--- src/rtl/vec_cache_tag_wr_ctrl.sv ---
`default_nettype none
// ============================================================================
//  Module  : vec_cache_tag_wr_ctrl
//  Brief   : Drains the write-tag buffer into the single-port tag SRAM.
//  Revision: 1.0
// ============================================================================
module vec_cache_tag_wr_ctrl #(
  parameter int INDEX_W    = 8,
  parameter int TAG_W      = 20,
  parameter int WAY_NUM    = 8,
  parameter int STARVE_MAX = 8,
  localparam int WAY_W     = (WAY_NUM > 1) ? $clog2(WAY_NUM) : 1,
  localparam int PLD_W     = INDEX_W + TAG_W + WAY_W
) (
  input  logic               clk,
  input  logic               rst_n,
  input  logic               wr_tag_buf_vld,
  input  logic [PLD_W-1:0]   wr_tag_buf_pld,   // {index, tag, way}
  output logic               buf_clean_en,
  input  logic               rd_req_vld,
  input  logic [INDEX_W-1:0] rd_req_index,
  output logic               rd_req_rdy,
  output logic               rd_hazard,
  output logic               tag_ram_wr_en,
  output logic [INDEX_W-1:0] tag_ram_wr_index,
  output logic [WAY_NUM-1:0] tag_ram_wr_way_en,
  output logic [TAG_W:0]     tag_ram_wr_data,
  output logic               tag_wr_busy,
  output logic               tag_wr_done
);

  localparam int CNT_W = $clog2(STARVE_MAX + 1);

  typedef enum logic [1:0] {
    S_IDLE  = 2'd0,
    S_WAIT  = 2'd1,
    S_WRITE = 2'd2,
    S_CLEAN = 2'd3
  } state_t;

  state_t             r_state;
  state_t             w_state_nxt;
  logic [CNT_W-1:0]   r_starve_cnt;
  logic [CNT_W-1:0]   w_starve_cnt_nxt;
  logic               w_capture;
  logic [INDEX_W-1:0] r_index;
  logic [TAG_W-1:0]   r_tag;
  logic [WAY_W-1:0]   r_way;

  logic [INDEX_W-1:0] w_pld_index;
  logic [TAG_W-1:0]   w_pld_tag;
  logic [WAY_W-1:0]   w_pld_way;
  logic               w_idle;
  logic               w_write;
  logic               w_starved;
  logic               w_rd_ok;

  assign {w_pld_index, w_pld_tag, w_pld_way} = wr_tag_buf_pld;

  assign w_idle    = (r_state == S_IDLE);
  assign w_write   = (r_state == S_WRITE);
  assign w_starved = (r_state == S_WAIT) && (r_starve_cnt == CNT_W'(STARVE_MAX));

  always_ff @(posedge clk or negedge rst_n) begin
    if (!rst_n) begin
      r_state      <= S_IDLE;
      r_starve_cnt <= '0;
    end else begin
      r_state      <= w_state_nxt;
      r_starve_cnt <= w_starve_cnt_nxt;
    end
  end

  // The buffer payload flop re-samples every cycle, so it is only trusted in IDLE.
  always_ff @(posedge clk or negedge rst_n) begin
    if (!rst_n) begin
      r_index <= '0;
      r_tag   <= '0;
      r_way   <= '0;
    end else if (w_capture) begin
      r_index <= w_pld_index;
      r_tag   <= w_pld_tag;
      r_way   <= w_pld_way;
    end
  end

  always_comb begin
    w_state_nxt      = r_state;
    w_starve_cnt_nxt = r_starve_cnt;
    w_capture        = 1'b0;
    case (r_state)
      S_IDLE: begin
        if (wr_tag_buf_vld) begin
          w_capture        = 1'b1;
          w_starve_cnt_nxt = '0;
          w_state_nxt      = S_WAIT;
        end
      end
      S_WAIT: begin
        if (!rd_req_vld || w_starved) begin
          w_state_nxt = S_WRITE;
        end else begin
          w_starve_cnt_nxt = r_starve_cnt + 1'b1;
        end
      end
      S_WRITE: w_state_nxt = S_CLEAN;
      S_CLEAN: w_state_nxt = S_IDLE;
      default: w_state_nxt = S_IDLE;
    endcase
  end

  // In IDLE the hazard comes from the buffer itself, since nothing is latched yet.
  assign rd_hazard = rd_req_vld &
                     ((w_idle & wr_tag_buf_vld & (rd_req_index == w_pld_index)) |
                      (~w_idle & (rd_req_index == r_index)));

  assign w_rd_ok    = rd_req_vld & ~rd_hazard;
  assign rd_req_rdy = w_rd_ok & ~w_write & ~w_starved;

  assign tag_ram_wr_en     = w_write;
  assign tag_ram_wr_index  = w_write ? r_index : '0;
  assign tag_ram_wr_way_en = w_write ? (WAY_NUM'(1) << r_way) : '0;
  assign tag_ram_wr_data   = w_write ? {1'b1, r_tag} : '0;
  assign buf_clean_en      = (r_state == S_CLEAN);
  assign tag_wr_done       = (r_state == S_CLEAN);
  assign tag_wr_busy       = ~w_idle;

endmodule
`default_nettype wire

--- config.mk ---
export PLATFORM = ihp-sg13g2
export DESIGN_NAME = vec_cache_tag_wr_ctrl
export DESIGN_NICKNAME = d
export VERILOG_FILES = /design/src/rtl/vec_cache_tag_wr_ctrl.sv
export SDC_FILE = /design/constraint.sdc
export NUM_CORES = 1
export LEC_CHECK = 0
export ABC_AREA = 0
export BUFFER_PORTS_ARGS = -buffer_cell sg13g2_buf_1
export CAP_MARGIN = 10
export CORE_UTILIZATION = 50
export CTS_BUF_LIST = sg13g2_buf_8
export DETAILED_ROUTE_END_ITERATION = 10
export GPL_TIMING_DRIVEN = 0
export HOLD_SLACK_MARGIN = 0.1
export PLACE_DENSITY = 0.86
export SYNTH_ARGS = -nofsm -noshare
export SYNTH_HDL_FRONTEND = slang
export SYNTH_SLANG_ARGS = --single-unit
--- constraint.sdc ---
create_clock -name clk -period 2.3 [get_ports clk]
set_clock_uncertainty 0.15 [all_clocks]
set_input_delay 0.115 -clock clk [delete_from_list [all_inputs] [get_ports clk]]
set_output_delay 0.115 -clock clk [all_outputs]
set_load 0.05 [all_outputs]
======== Word-level counts from Yosys, hierarchy flattened ========
Cells that the tools add are included.
storage, ports and cells
  register bits ........................... 37
  input bits .............................. 43
cells by class
  add/sub/neg operators ................... 1
  equality and inequality tests ........... 9
  shift operators ......................... 1
  multiplexer cells ....................... 11
  bitwise operators ....................... 12
  reduce and logical (&&, ||, !) cells .... 7
operator list
  operator                                             number
  2-to-1 mux 21 bit                                    1
  equality test 8 bit                                  2
  2-to-1 mux 8 bit                                     2
  2-to-1 mux 4 bit                                     2
  one-hot mux 2 bit (4 select lines)                   1
  one-hot mux 4 bit (2 select lines)                   1
  left shift 1 x 3 -> 8 bit, first input constant      1
  bitwise AND 1 bit                                    7
  adder 4 x 1 -> 4 bit, second input constant          1
  equality test 2 bit, second input constant           2
  equality test 4 bit, second input constant           1
  2-to-1 mux 2 bit                                     2
  != test 2 bit, second input constant                 2
  inverter 1 bit                                       4
  AND reduction 3 bit                                  1
  equality test 2 x 1 -> 1 bit, second input constant  1
  zero test 2 bit                                      1
  2-to-1 mux 1 bit                                     2
  != test 2 x 1 -> 1 bit, second input constant        1
  AND reduction 2 bit                                  1
  nonzero test 2 bit                                   1
  logical AND 1 bit                                    1
  zero test 1 bit                                      1
  logical OR 1 bit                                     1
  bitwise OR 1 bit                                     1

======== Logic depth before layout (Yosys ltp) ========
  depth in word-level cells ............... 9
  gate-level depth with buffers ........... 5
  mapped depth without buffers ............ 4

======== Least setup slack after synthesis ========
Ideal clock, no wire load.
  kind .................................... register to output
  from .................................... reg r_state[0]
  to ...................................... out tag_ram_wr_way_en[2]
  data arrival time ....................... 1083 ps
  path slack .............................. 952 ps
  stages on the path, launching flop included .. 6
  buffers on the path ..................... 1
  cells stage by stage .................... dfrbpq_1 > nand2b_2 > inv_2 > buf_4 > nand2_2 > nor3_1
on the way
  word-level cells in the longest chain between the ends .. 2
RTL lines
  element                   RTL line  RTL
  start: declaration        41        state_t r_state;
  start signal: assignment  69        r_state <= w_state_nxt;
  equality test 2 bit       61        assign w_write = (r_state == S_WRITE);
  2-to-1 mux 8 bit          122       assign tag_ram_wr_way_en = w_write ? (WAY_NUM'(1) << r_way) : '0;
  end: declaration          26        output logic [WAY_NUM-1:0] tag_ram_wr_way_en,
Every way passes these cells.

======== Worst setup path in the final report ========
Ends and elaborated chain as after synthesis.

==> impl_metrics.py <==
metrics = {
    "placed_design": {
        "globalplace.congestion": 0.5210,
        "place.port_buffers": 85,
        "hpwl_um": 6299,
        "placement.setup.worst_slack_ns": 0.8020,
    },
    "grt": {
        "grt-ovfl-total": 0,
        "grt_antenna_before_repair": 0,
        "track_usage": 0.08589,
        "grt_pass1_wl_um": 13150,
        "maximum_number_of_pins_on_one_net_before_global_route_repair": 9,
        "first_global_vias": 1836,
    },
    "detailed_routing": {
        "detailed_route_vias_per_instance": 5.395,
        "drt-wirelength-per-cell_um": 27.00,
        "total_number_of_vias": 1721,
        "finalWirelength_um": 8614,
        "firstDrtPassIters": 4,
        "drt_iter0_markers": 80,
        "drtAntennaViolNets": 0,
        "drc": 0,
    },
    "cts": {
        "post_cts_hold_buffer_count": 33,
        "post_cts_resize_count": 0,
        "clock_tree.root_cell": "sg13g2_buf_8",
        "clock_sinks": 37,
        "cts.htree.levels": 3,
        "clk_pin_slew_worst_paths_ns": 0.03,
        "cts_setup_buffers": 0,
        "tritoncts": "done",
        "clock_path_buffers": 2,
        "cts_made_buffers": 9,
        "clk-insertion-delay-late_ns": 0.17,
    },
    "timing": {
        "finalSetupViolations": 0,
        "final-hold-violation-count": 0,
        "final_period_minus_worst_setup_slack_ns": 1.673,
        "finalMaxSlewViolations": 0,
        "worst_pin_slew_ns": 0.2491,
        "max_clock_freq_mhz": 597.8,
        "fin_setup_tns_ns": 0,
        "grt_setup_unrepaired": "no",
        "drv_fanout": 0,
        "slew_headroom": 0.9007,
        "setup_ws_ns": 0.6273,
        "period_share": 0.7272,
    },
    "final_layout": {
        "areaGrowthSynthToFinish_pct": 41.93,
        "commonest_non_fill_non_tap_cells_in_the_layout": "sg13g2_buf_1 (100), sg13g2_dfrbpq_1 (37), sg13g2_dlygate4sd3_1 (33), sg13g2_and2_1 (30), sg13g2_mux2_1 (28)",
        "layout-drive-gt1-share": 0.06897,
        "final_common_cell": "sg13g2_buf_1",
        "antenna_cells": 0,
        "fillers": 259,
        "design.final.nets": 361,
    },
    "synth": {
        "syn_nets": 220,
        "synth_warnings": 1,
        "yosys.area_share.simple": 0.1820,
        "synth_top_area_frac": 0.5166,
        "synthDominantAreaCellType": "sg13g2_dfrbpq_1",
        "synth_seq_area_share": 0.5166,
        "syn-mean-instance-area_um2": 19.83,
        "largest_family_of_logic_cells_by_synthesized_area": "simple AND/OR/NAND/NOR gates",
        "count_of_state_elements_after_synthesis": 37,
        "synth_xor_area_frac": 0.06618,
        "syn-instance-count": 177,
        "synth_area_leaders": "sg13g2_dfrbpq_1 (52%), sg13g2_mux2_1 (14%), sg13g2_and2_1 (7.8%)",
        "synth_cell_type_count": 30,
        "fraction_of_the_mapped_netlist_area_in_compound_gates": 0.03515,
        "mux_contribution_to_synthesized_area": 0.1618,
        "syn_area_um2": 3509,
    },
    "floorplanning": {
        "die-area_um2": 14110,
        "vertical_die_dimension_um": 118.8,
        "initial_utilization": 0.5323,
        "io_pins": 86,
        "core_area_um2": 6592,
        "die_width_um": 118.8,
        "taps": 0,
        "floorplan.rows": 21,
    },
    "critical_path": {
        "worstSetupStartpointType": "flop",
        "cp_cell_sequence": "nand2b_2 -> inv_2 -> buf_4 -> buf_1 -> nand2_2 -> nor3_1 -> buf_1",
        "path_class": "flop to output port",
        "cp_slowest_cell": "sg13g2_dfrbpq_1",
        "setup.worst_path.end_class": "output port",
        "crit_path_max_incr_delay_ns": 0.23,
        "critical-path-top-cell-by-count": "sg13g2_buf_1",
        "critPathRequiredTime_ns": 2.04,
        "crit_path_max_fanout": 8,
        "critical_path_arrival_ns": 1.41,
    },
    "power": {
        "p_leak_nw": 146.0,
        "worst_ir_drop_vdd_mv": 5.420,
        "totalPowerFinal_mw": 3.073,
        "power_density_nw_per_um2": 616.9,
    },
    "worst_hold_path": {
        "hold_class": "input pin to asynchronous set/reset pin",
    },
    "flow_run": {
        "number_of_max_capacitance_violations_reported": 0,
    },
    "outcome": {
        "run_status": "completed",
    },
}
sequential cells by signal, summed over array words and instances, names as in the netlist:
name          count
r_index           8
r_state           2
r_way             3
r_tag            20
r_starve_cnt      4
critical path, delay by kind of cell, from the launching register on:
family / cells / cell delay, ns
buffers and inverters: 4 / 0.57
flip-flops: 1 / 0.23
AND/OR/NAND/NOR: 3 / 0.43
stage by stage:
stage                     hold WS [ns]  std cells  utilization  area [um^2]
after floorplan                0.06201        177            -         3509
after global placement          0.1534        262       0.6259         4126
after detailed placement        0.1557        274       0.6391         4213
after CTS                       0.1625        319       0.7556         4981
after global routing            0.1733        319       0.7556         4981
final                           0.1534        319       0.7556         4981
path summary, 6_finish.rpt:
kind | startpoint | endpoint | slack [ns] | cells past startpoint
worst max-delay path | r_state[0] | tag_ram_wr_way_en[2] | 0.63 | 7
worst min-delay path | rst_n | r_tag[14] | 0.15 | 2
worst max register to register | r_state[0] | r_tag[19] | 0.97 | 5
worst min register to register | r_tag[15] | r_tag[15] | 0.16 | 1
max in group asynchronous | rst_n | r_tag[3] | 1.53 | 3
min in group clk | r_tag[15] | r_tag[15] | 0.16 | 1
cells by family after synthesis:
logic type | Yosys count
xor+xnor | 16
compound gates | 13
buf+inv | 11
mux | 31
simple gates | 69
flops | 37
synthesized netlist by cell type:
cell type and number:
sg13g2_dfrbpq_1 37, sg13g2_nand2b_2 1, sg13g2_mux2_1 28, sg13g2_nor4_1 3
sg13g2_nor2b_1 2, sg13g2_nand2_1 5, sg13g2_nand2b_1 3, sg13g2_nand3_1 4
sg13g2_nor2_2 1, sg13g2_nand3b_1 1, sg13g2_a22oi_1 1, sg13g2_buf_1 3
sg13g2_buf_8 3, sg13g2_a21o_1 1, sg13g2_o21ai_1 7, sg13g2_buf_2 1
sg13g2_and4_1 1, sg13g2_buf_4 1, sg13g2_and2_1 30, sg13g2_xnor2_1 5
sg13g2_a21oi_1 4, sg13g2_inv_1 2, sg13g2_mux2_2 3, sg13g2_and3_1 1
sg13g2_inv_2 1, sg13g2_nand2_2 2, sg13g2_nor3_1 7, sg13g2_nand4_1 2
sg13g2_nor2_1 6, sg13g2_xor2_1 11
metal layers:
layer   wire, um  vias to the layer above  global-route usage
Metal5         0                        -                   0
Metal4       178                        0                   0
Metal3      3524                       35              0.1219
Metal2      4911                      770              0.2359
Metal1         -                      916                   -
final cells by class:
cell class	instances	area, um^2	share of cell area
buffer	8	116.1	0.02332
clock buffer	9	212.3	0.04262
clock inverter	3	16.33	0.003279
inverter	3	18.14	0.003643
multi-input combinational	129	1562	0.3137
sequential	37	1813	0.3639
timing repair buffer	130	1243	0.2495
report_power, final:
| group | total (mW) | switching [mW] | internal [mW] |
|---|---|---|---|
| Sequential | 1.47 | 0.164 | 1.31 |
| Clock | 0.461 | 0.170 | 0.291 |
| Combinational | 1.14 | 0.655 | 0.487 |
No activity file was read; power rests on OpenSTA's default activity.
